$ cat src/rtl/spwm_carrier_sequencer.sv
// Triangular SPWM carrier sequencer: prescaled up-ramp 0..TOP then down-ramp
// TOP..0, repeated until a stop completes a period or an abort cuts it short.
module spwm_carrier_sequencer #(
  parameter int WIDTH = 15,
  parameter int TOP   = 15358,
  parameter int PRESC = 2
) (
  input  logic             clk,
  input  logic             rst_n,
  input  logic             start,
  input  logic             stop,
  input  logic             abort,
  output logic             busy,
  output logic             en_up,
  output logic             en_dn,
  output logic [WIDTH-1:0] carrier,
  output logic             step_tick,
  output logic             period_done
);

  typedef enum logic [1:0] {
    IDLE = 2'd0,
    UP   = 2'd1,
    DOWN = 2'd2
  } state_t;

  localparam int               PW       = (PRESC < 1) ? 1 : $clog2(PRESC + 1);
  localparam logic [PW-1:0]    PRE_LAST = PW'(PRESC);
  localparam logic [PW-1:0]    PRE_ONE  = PW'(1);
  localparam logic [WIDTH-1:0] TOP_M1   = WIDTH'(TOP - 1);
  localparam logic [WIDTH-1:0] C_ONE    = WIDTH'(1);

  state_t        state;
  logic [PW-1:0] pre_cnt;
  logic          stop_pending;
  logic          step_edge;

  assign step_edge = (pre_cnt == PRE_LAST);

  // Enables are decoded straight from the registered state.
  assign busy  = (state != IDLE);
  assign en_up = (state == UP);
  assign en_dn = (state == DOWN);

  // Phase FSM, prescaler, carrier count and strobes.
  always_ff @(posedge clk or negedge rst_n) begin
    if (!rst_n) begin
      state        <= IDLE;
      pre_cnt      <= '0;
      carrier      <= '0;
      stop_pending <= 1'b0;
      step_tick    <= 1'b0;
      period_done  <= 1'b0;
    end else begin
      case (state)
        IDLE: begin
          pre_cnt      <= '0;
          carrier      <= '0;
          stop_pending <= 1'b0;
          step_tick    <= 1'b0;
          period_done  <= 1'b0;
          if (start && !abort) begin
            state <= UP;
          end else begin
            state <= IDLE;
          end
        end

        UP, DOWN: begin
          if (abort) begin
            state        <= IDLE;
            pre_cnt      <= '0;
            carrier      <= '0;
            stop_pending <= 1'b0;
            step_tick    <= 1'b0;
            period_done  <= 1'b0;
          end else if (!step_edge) begin
            pre_cnt      <= pre_cnt + PRE_ONE;
            stop_pending <= stop_pending | stop;
            step_tick    <= 1'b0;
            period_done  <= 1'b0;
          end else begin
            pre_cnt   <= '0;
            step_tick <= 1'b1;
            if (state == UP) begin
              carrier      <= carrier + C_ONE;
              period_done  <= 1'b0;
              stop_pending <= stop_pending | stop;
              if (carrier == TOP_M1) begin
                state <= DOWN;
              end else begin
                state <= UP;
              end
            end else begin
              carrier <= carrier - C_ONE;
              if (carrier == C_ONE) begin
                // Period boundary: a pending or same-cycle stop ends the run here.
                period_done  <= 1'b1;
                stop_pending <= 1'b0;
                if (stop_pending || stop) begin
                  state <= IDLE;
                end else begin
                  state <= UP;
                end
              end else begin
                period_done  <= 1'b0;
                stop_pending <= stop_pending | stop;
                state        <= DOWN;
              end
            end
          end
        end

        default: begin
          state        <= IDLE;
          pre_cnt      <= '0;
          carrier      <= '0;
          stop_pending <= 1'b0;
          step_tick    <= 1'b0;
          period_done  <= 1'b0;
        end
      endcase
    end
  end

endmodule

$ cat config.mk
export PLATFORM = ihp-sg13g2
export DESIGN_NAME = spwm_carrier_sequencer
export DESIGN_NICKNAME = d
export VERILOG_FILES = /design/src/rtl/spwm_carrier_sequencer.sv
export SDC_FILE = /design/constraint.sdc
export NUM_CORES = 1
export LEC_CHECK = 0
export ABC_AREA = 1
export ABC_CLOCK_PERIOD_IN_PS = 1300
export BUFFER_PORTS_ARGS = -buffer_cell sg13g2_buf_2
export CAP_MARGIN = 10
export CORE_MARGIN = 25
export CORE_UTILIZATION = 50
export DETAILED_ROUTE_END_ITERATION = 6
export PLACE_DENSITY = 0.84
export SLEW_MARGIN = 20
export SYNTH_ARGS = -nofsm -noshare
export SYNTH_HDL_FRONTEND = slang
export SYNTH_SLANG_ARGS = --single-unit
$ cat constraint.sdc
create_clock -name clk -period 1.3 [get_ports clk]
set_clock_uncertainty 0.2 [all_clocks]
set_input_delay 0.26 -clock clk [delete_from_list [all_inputs] [get_ports clk]]
set_output_delay 0.26 -clock clk [all_outputs]
set_load 0.01 [all_outputs]
==> results of run 1 <==
==> final cells by class <==
type / count / share of cell area
clock buffers: 5 / 0.0212
repair buffers: 79 / 0.188
clock inverters: 2 / 0.00317
inverters: 23 / 0.0439
multi-input cells: 147 / 0.424
flip-flops and latches: 22 / 0.319
==> flip-flops by register name, indices dropped and copies added, names as in the netlist <==
name,count
stop_pending,1
state,2
pre_cnt,2
period_done,1
carrier,15
step_tick,1
==> metrics by stage <==
stage                     power, mW  hold slack (ps)  area, sq um
after floorplan                1.46             32.1         2620
after global placement         1.60             42.0         3010
after detailed placement       1.61             45.5         3010
after CTS                      1.98             58.1         3180
after global routing           2.20             64.0         3430
final                          2.09             51.4         3430
==> placed cells by master, fill, tap and decap left out <==
cell type / count
nor2_2: 15
nor3_2: 3
nor2b_1: 1
inv_1: 15
nand3b_1: 1
buf_1: 42
inv_2: 8
nor4_2: 3
dfrbpq_2: 10
a21oi_2: 5
nand2_1: 23
nor2_1: 12
nor2b_2: 2
nor3_1: 12
nor4_1: 1
a21oi_1: 14
and3_1: 7
nand3_1: 17
inv_4: 2
dfrbpq_1: 12
nand2b_1: 3
buf_4: 6
nand4_1: 2
nand2_2: 10
nand2b_2: 2
buf_2: 36
o21ai_1: 14
==> layer usage <==
layer / share of wire / vias to the layer above / GRT usage
Metal3: 0.41 / 72 / 0.0844
Metal4: 0.062 / 4 / 0
Metal5: 0.00080 / - / 0
Metal1: - / 838 / -
Metal2: 0.53 / 722 / 0.145
==> power by group through the flow <==
stage	Clock [mW]	Combinational [mW]	Sequential [mW]
2_1_floorplan	0	0.435	1.02
3_3_place_gp	0	0.580	1.02
4_1_cts	0.308	0.658	1.01
6_report	0.301	0.776	1.01
5_1_grt	0.334	0.854	1.01
3_5_place_dp	0	0.593	1.02
==> repair_timing <==
item                                    4_1_cts  5_1_grt
endpoints found under the setup margin        4       22
gates resized for setup                      11       38
gates cloned                                  0        0
setup buffers                                10       16
pin swaps                                     9       32
==> kinds of logic (layout without fill, tap and decap cells) <==
| family | count (synthesis) | after routing | synth area share |
|---|---|---|---|
| and+or+nand+nor | 114 | 114 | 0.399 |
| AOI/OAI and AO/OA | 33 | 33 | 0.116 |
| buffers and inverters | 27 | 109 | 0.0728 |
| DFF | 22 | 22 | 0.412 |
==> final timing paths <==
path,cells past startpoint,start,end
setup / recovery,8,carrier[2]$_DFFE_PN0P_,carrier[10]$_DFFE_PN0P_
hold / removal,1,pre_cnt[0]$_DFF_PN0_,pre_cnt[0]$_DFF_PN0_
setup reg to reg,8,carrier[2]$_DFFE_PN0P_,carrier[10]$_DFFE_PN0P_
hold reg to reg,1,pre_cnt[0]$_DFF_PN0_,pre_cnt[0]$_DFF_PN0_
max in group asynchronous,2,rst_n,carrier[8]$_DFFE_PN0P_
min in group asynchronous,1,rst_n,carrier[0]$_DFFE_PN0P_
==> synthesized netlist by cell type <==
cell type | count | area share
and3_1 | 7 | 0.034
nand3b_1 | 1 | 0.0049
inv_1 | 21 | 0.044
nor3_2 | 1 | 0.0062
nand2b_1 | 3 | 0.010
nand2_1 | 26 | 0.072
nand2_2 | 7 | 0.029
o21ai_1 | 14 | 0.049
nor4_1 | 4 | 0.017
nor2_1 | 18 | 0.050
inv_2 | 2 | 0.0055
nor3_1 | 14 | 0.049
nand4_1 | 2 | 0.0083
nor2b_1 | 2 | 0.0069
nor2b_2 | 1 | 0.0049
a21oi_2 | 1 | 0.0055
nor2_2 | 9 | 0.037
nand2b_2 | 2 | 0.011
a21oi_1 | 18 | 0.062
dfrbpq_1 | 22 | 0.41
buf_1 | 2 | 0.0055
nand3_1 | 17 | 0.059
buf_8 | 2 | 0.018
==> results.md, run 1 <==
* Via/cell ratio at 5.88
* # setup viols final at 4
* Antenna violations before repair at 0
* Register area share after synthesis at 0.412
* Port Buf Inserts at 24
* Fill cells at 244
* Tapcell Cnt at 0
* Max-fanout violation count at 0
* Non-filler cells, final at 278
* Aggregate global-route resource usage at 0.0556
* H-Tree Depth at 2
* WL per Instance at 22.4 microns
* Die X-Extent at 122 microns
* Syn_nets at 201
* Distinct cell type count after synthesis at 23
* Pre-antenna DRT Iters at 4
* Register bit total from synthesis at 22
* R2r setup slk at -40 ps
* Layout cell share with drive strength beyond 1 at 0.367
* Row count at 18
* Worst path arrival time at 1200 ps
* FMAX at 749 MHz
* Failing checks: setup timing
* Clk pin slew, worst setup/hold paths at 40 ps
* Status: finished with violations
* Total congestion overflow at 0
* Metal4 WL at 388 microns
* Worst-Skew Late Latency at 200 ps
* Slowest-stage cell, CP: dfrbpq_2
* Post-DP HPWL at 4360 microns
* Routed Antenna Nets at 0
* HP Class: flip-flop to flip-flop
* Register area at 1100 sq um
* CORE AREA at 4870 sq um
* Sequential power share at 0.484
* Largest net degree at the start of global routing at 9
* Psw at 648 uW
* Int Pwr at 1.44 mW
* Io pins at 25
* Startpoint types: flip-flop
* Tcrit/Tclk final at 1.03
* Final setup margin at -36.0 ps
* Starting Density at 0.538
* First-pass GRT wire length at 9070 microns
* Max stage delay on crit path at 220 ps
* Clock period minus final worst setup slack at 1340 ps
* Metal3 wire len at 2550 microns
* CP top delay family: simple AND/OR/NAND/NOR gates
* Fin. Hold Viols at 0
* Die extent in y at 122 microns
* Clk pwr share at 0.144
* Post-synthesis cell area at 2620 sq um
* Root buf cell: buf_4
* Max-slew violation count at 0
* Synth Warn # at 1
* Dpl cells at 247
* Final GP Congestion at 0.482
* Area grow syn2layout at 31.0%
* Die area at 15000 sq um
* CTS Buf Count at 5
* Net switching fraction of the power at 0.310
* Pwr dens at 609 nW/um^2
* CP endpoint kind: flip-flop
* Tightest Pin Transition at 159 ps
* Pre-CTS setup slack at -7.71 ps
* Slew margin rel. at 0.937
* Buffer and inverter count on the worst path at 2
* Hold_buf cts at 0
* Combinational Power Share at 0.372
* Required @ worst endpoint at 1160 ps
* Syn Inst Count at 196
* Via count at 1636
* Max cap viols at 0
* TritonCTS clock tree: built
* Area occupied by multi-input gates at 1460 sq um
* RSZ-0062 raised after global routing: true
* Final core occ at 0.705
* DRC viols at 0
* Mean Syn Cell Area at 13.4 sq um
* DR iter-0 viols at 142
* Peak VDD IR at 13.6 mV
* Leak at 109 nW
* Crit Path Max Fanout at 4
* Critical path class: flip-flop to flip-flop
* Vias in the first global route at 1488
* Wl on Metal2 at 3290 microns
* Total negative slack at -84.3 ps
* Clock sink count at 22
* CTS max path bufs at 2
* Final WL at 6240 microns
* # diodes at 0
* CP cell instances: nand2_2 > nor2_2 > nand3_1 > buf_2 > buf_1 > o21ai_1 > a21oi_1 > nor3_1
* Final Net Count at 283
No activity file was read; power rests on OpenSTA's default activity.
==> inputs of run 2 (changes only) <==
--- a/config.mk
+++ b/config.mk
@@ -13,6 +13,8 @@
 export CORE_UTILIZATION = 50
 export DETAILED_ROUTE_END_ITERATION = 6
 export PLACE_DENSITY = 0.84
+export RECOVER_POWER = 25
+export SKIP_LAST_GASP = 1
 export SLEW_MARGIN = 20
 export SYNTH_ARGS = -nofsm -noshare
 export SYNTH_HDL_FRONTEND = slang
==> results.md, run 2 (synthesized netlist as in run 1, its figures left out) <==
* CTS Buf Count at 5
* Peak VDD IR at 13.6 mV
* H-Tree Depth at 2
* Port Buf Inserts at 24
* Die extent in y at 122 microns
* Final Instance Area at 3390 sq um
* Pre-antenna DRT Iters at 4
* HP Class: flip-flop to flip-flop
* CP endpoint kind: flip-flop
* CORE AREA at 4870 sq um
* Io pins at 25
* Tapcell Cnt at 0
* Row count at 18
* Total congestion overflow at 0
* TritonCTS clock tree: built
* Slew margin rel. at 0.905
* Tightest Pin Transition at 238 ps
* Routed Antenna Nets at 0
* # setup viols final at 3
* DR iter-0 viols at 170
* Worst-Skew Late Latency at 190 ps
* Via/cell ratio at 5.84
* Hold WS at 51.2 ps
* Worst path arrival time at 1200 ps
* Required @ worst endpoint at 1160 ps
* Via count at 1605
* Vias in the first global route at 1488
* Max-slew violation count at 0
* Startpoint types: flip-flop
* # diodes at 0
* DRC viols at 0
* Pwr dens at 605 nW/um^2
* Root buf cell: buf_4
* Largest regs: carrier (15), pre_cnt (2), state (2)
* Final WL at 6080 microns
* WL per Instance at 22.1 microns
* Layout cell share with drive strength beyond 1 at 0.335
* Max cap viols at 0
* Total negative slack at -73.4 ps
* Aggregate global-route resource usage at 0.0556
* Tcrit/Tclk final at 1.03
* Failing checks: setup timing
* RSZ-0062 raised after global routing: true
* Status: finished with violations
* Max-fanout violation count at 0
* Most frequent cells in the layout: buf_1 (44), buf_2 (30), nand2_1 (24)
* Max FFs per register at 15
* Die area at 15000 sq um
* Clock sink count at 22
* Clk pin slew, worst setup/hold paths at 40 ps
* Area grow syn2layout at 29.3%
* Die X-Extent at 122 microns
* Wl on Metal2 at 3150 microns
* Crit Path Max Fanout at 4
* Dpl cells at 247
* Metal4 WL at 391 microns
* FMAX at 748 MHz
* Non-filler cells, final at 275
* Critical path class: flip-flop to flip-flop
* Fin. Hold Viols at 0
* Metal3 wire len at 2530 microns
* Final setup margin at -36.8 ps
* Starting Density at 0.538
* Largest net degree at the start of global routing at 9
* Placed cell area at 3010 sq um
* Leak at 111 nW
* First-pass GRT wire length at 9070 microns
* Clock period minus final worst setup slack at 1340 ps
* Final GP Congestion at 0.482
* Reg with most FFs: carrier
* CTS max path bufs at 2
* Antenna violations before repair at 0
* Final Net Count at 280
* Post-DP HPWL at 4360 microns
* Commonest non-fill, non-tap cell in the layout: buf_1
==> run 2: area by class of cell <==
cell class | count | area (sq um)
Fill cell | 251 | 1480
Multi-Input combinational cell | 147 | 1440
Sequential cell | 22 | 1100
Timing Repair Buffer | 76 | 621
Inverter | 23 | 149
Clock buffer | 5 | 72.6
Clock inverter | 2 | 10.9
==> run 2: through the flow <==
stage / util / setup slack (ps) / power, mW
after floorplan: - / 21.2 / 1.46
after global placement: 0.618 / 14.0 / 1.60
after detailed placement: 0.618 / -7.71 / 1.61
after CTS: 0.654 / -3.79 / 1.97
after global routing: 0.696 / -117 / 2.16
final: 0.696 / -36.8 / 2.05
==> run 2: path summary, 6_finish.rpt <==
kind / from / endpoint / slack (ps) / cells past startpoint
worst max-delay path: carrier[2]$_DFFE_PN0P_ / carrier[10]$_DFFE_PN0P_ / -40 / 8
worst min register to register: pre_cnt[0]$_DFF_PN0_ / pre_cnt[0]$_DFF_PN0_ / 50 / 1
max in group asynchronous: rst_n / carrier[8]$_DFFE_PN0P_ / 400 / 2
worst min-delay path: pre_cnt[0]$_DFF_PN0_ / pre_cnt[0]$_DFF_PN0_ / 50 / 1
min in group asynchronous: rst_n / carrier[0]$_DFFE_PN0P_ / 190 / 1
worst max register to register: carrier[2]$_DFFE_PN0P_ / carrier[10]$_DFFE_PN0P_ / -40 / 8
==> run 2: what timing repair did <==
action                                 in CTS  in global routing
endpoints found under the hold margin       0                  0
setup endpoints to repair                   4                 22
resized for setup                          10                 33
hold buffers                                0                  0
setup buffers                              10                 14
pin swaps                                   9                 35
==> run 2: critical path, stage by stage, from the launching register on <==
cell and delay (ps):
dfrbpq_2 220, nand2_2 70, nor2_2 70, nand3_1 130, buf_2 120, buf_1 80, o21ai_1 140, a21oi_1 90
nor3_1 90
==> run 2: where the power goes <==
part / internal (mW) / switching, mW
Clock: 0.146 / 0.152
Combinational: 0.288 / 0.452
Sequential: 0.988 / 0.0222
Total: 1.42 / 0.626
==> run 2: layer usage <==
| layer | global-route usage | up-vias | share of wire |
|---|---|---|---|
| Metal4 | 0 | 4 | 0.064 |
| Metal5 | 0 | - | 0.0013 |
| Metal2 | 0.145 | 703 | 0.52 |
| Metal1 | - | 831 | - |
| Metal3 | 0.0844 | 67 | 0.42 |
==> inputs of run 3 (changes only) <==
--- a/config.mk
+++ b/config.mk
@@ -10,9 +10,9 @@
 export BUFFER_PORTS_ARGS = -buffer_cell sg13g2_buf_2
 export CAP_MARGIN = 10
 export CORE_MARGIN = 25
-export CORE_UTILIZATION = 50
+export CORE_UTILIZATION = 40
 export DETAILED_ROUTE_END_ITERATION = 6
-export PLACE_DENSITY = 0.84
+export PLACE_DENSITY = 0.71
 export RECOVER_POWER = 25
 export SKIP_LAST_GASP = 1
 export SLEW_MARGIN = 20
==> results.md, run 3 (synthesized netlist as in run 1, its figures left out) <==
* Non-filler cells, final at 285
* Total congestion overflow at 0
* Dpl cells at 254
* Port Buf Inserts at 24
* Most frequent cells in the layout: buf_1 (54), buf_2 (30), nand2_1 (23)
* Commonest non-fill, non-tap cell in the layout: buf_1
* RSZ-0062 raised after global routing: true
* Via/cell ratio at 5.91
* Most common cell on crit path: nand3_1
* CTS Buf Count at 5
* Root buf cell: buf_4
* First-pass GRT wire length at 9320 microns
* Area grow syn2layout at 30.4%
* Int Pwr at 1.47 mW
* Tcrit/Tclk final at 1.04
* Peak VDD IR at 6.58 mV
* Required @ worst endpoint at 1180 ps
* Leak at 197 nW
* CORE AREA at 6360 sq um
* WL per Instance at 22.2 microns
* Clk pin slew, worst setup/hold paths at 50 ps
* Crit Path Max Fanout at 4
* Post-DP HPWL at 4510 microns
* Final GP Congestion at 0.477
* # setup viols final at 6
* Sequential power share at 0.478
* Max-slew violation count at 0
* Final WL at 6320 microns
* CP endpoint kind: flip-flop
* Clock sink count at 22
* Routed Antenna Nets at 0
* Buffer and inverter count on the worst path at 0
* Final setup margin at -46.3 ps
* Power after layout at 2.13 mW
* Antenna violations before repair at 0
* Failing checks: setup timing
* Largest net degree at the start of global routing at 9
* Worst-Skew Late Latency at 200 ps
* Pre-antenna DRT Iters at 4
* Psw at 657 uW
* Hold_buf cts at 0
* Startpoint types: flip-flop
* Total negative slack at -127 ps
* Starting Density at 0.411
* Die area at 17100 sq um
* Layout cell share with drive strength beyond 1 at 0.284
* H-Tree Depth at 2
* Final Net Count at 290
* Io pins at 25
* CP top delay family: simple AND/OR/NAND/NOR gates
* DRC viols at 0
* Slowest-stage cell, CP: dfrbpq_2
* Tapcell Cnt at 0
* Combinational Power Share at 0.376
* Pwr dens at 623 nW/um^2
* Max cap viols at 0
* Critical path class: flip-flop to flip-flop
* Clock period minus final worst setup slack at 1350 ps
* Via count at 1685
* Worst path arrival time at 1230 ps
* FMAX at 743 MHz
* Status: finished with violations
* Aggregate global-route resource usage at 0.0471
* Slew margin rel. at 0.902
* CTS max path bufs at 2
* Clk pwr share at 0.146
* Max stage delay on crit path at 210 ps
* Tightest Pin Transition at 245 ps
* HP Class: flip-flop to flip-flop
* Reg with most FFs: carrier
* Max-fanout violation count at 0
* Vias in the first global route at 1558
* Row count at 21
* Largest regs: carrier (15), pre_cnt (2), state (2)
* Fin. Hold Viols at 0
* Hold WS at 54.5 ps
* Final core occ at 0.536
* Max FFs per register at 15
* CP cell instances: nand2_2 > nor2_2 > nand3_1 > nor3_2 > nand3_1 > nand2_2 > nand3_1 > nand2_1 > nor2b_2
* # diodes at 0
* TritonCTS clock tree: built
* Net switching fraction of the power at 0.309
* DR iter-0 viols at 75
* Die extent in y at 131 microns
* Die X-Extent at 131 microns
run 3: changes by cell type in the layout (fill, tap and decap cells not counted), sizes merged:
cell	delta
buf	+10
run 3: final cells by class:
class	count	area, sq um
Fill cell	399	2950
Multi-Input combinational cell	147	1400
Sequential cell	22	1100
Timing Repair Buffer	86	702
Inverter	23	134
Clock buffer	5	72.6
Clock inverter	2	10.9
run 3: worst register-to-register path: stages (launching register included):
cell	delay [ps]
dfrbpq_2	210
nand2_2	70
nor2_2	80
nand3_1	150
nor3_2	130
nand3_1	140
nand2_2	70
nand3_1	90
nand2_1	60
nor2b_2	30
run 3: final timing paths:
path	startpoint	end	slack [ps]	depth (start not counted)
min reg2reg	pre_cnt[0]$_DFF_PN0_	pre_cnt[0]$_DFF_PN0_	50	1
max in group asynchronous	rst_n	carrier[11]$_DFFE_PN0P_	400	2
max reg2reg	carrier[2]$_DFFE_PN0P_	carrier[13]$_DFFE_PN0P_	-50	9
min	pre_cnt[0]$_DFF_PN0_	pre_cnt[0]$_DFF_PN0_	50	1
min in group asynchronous	rst_n	stop_pending$_DFF_PN0_	180	1
max	carrier[2]$_DFFE_PN0P_	carrier[13]$_DFFE_PN0P_	-50	9
run 3: metal layers:
layer	routed length (microns)	vias to the layer above	global-route usage
Metal5	0	-	0
Metal4	530	0	0.00185
Metal3	2590	82	0.0724
Metal2	3210	750	0.120
Metal1	-	853	-
run 3: through the flow:
stage / setup slack (ps) / instance area, sq um
after floorplan: 21.2 / 2620
after global placement: -27.2 / 3060
after detailed placement: -44.0 / 3060
after CTS: -25.6 / 3240
after global routing: -150 / 3410
final: -46.3 / 3410
run 3: power by group through the flow:
stage / logic, mW / clock network, mW / registers, mW
detailed placement: 0.619 / 0 / 1.02
global placement: 0.613 / 0 / 1.02
CTS: 0.671 / 0.316 / 1.01
floorplan: 0.435 / 0 / 1.02
global route: 0.887 / 0.339 / 1.02
finish: 0.798 / 0.311 / 1.02
run 3: what timing repair did:
item / CTS / global route
hold endpoints to repair: 0 / 0
pin swaps: 12 / 26
setup buffers: 9 / 16
resized for setup: 12 / 17
endpoints found under the setup margin: 9 / 16
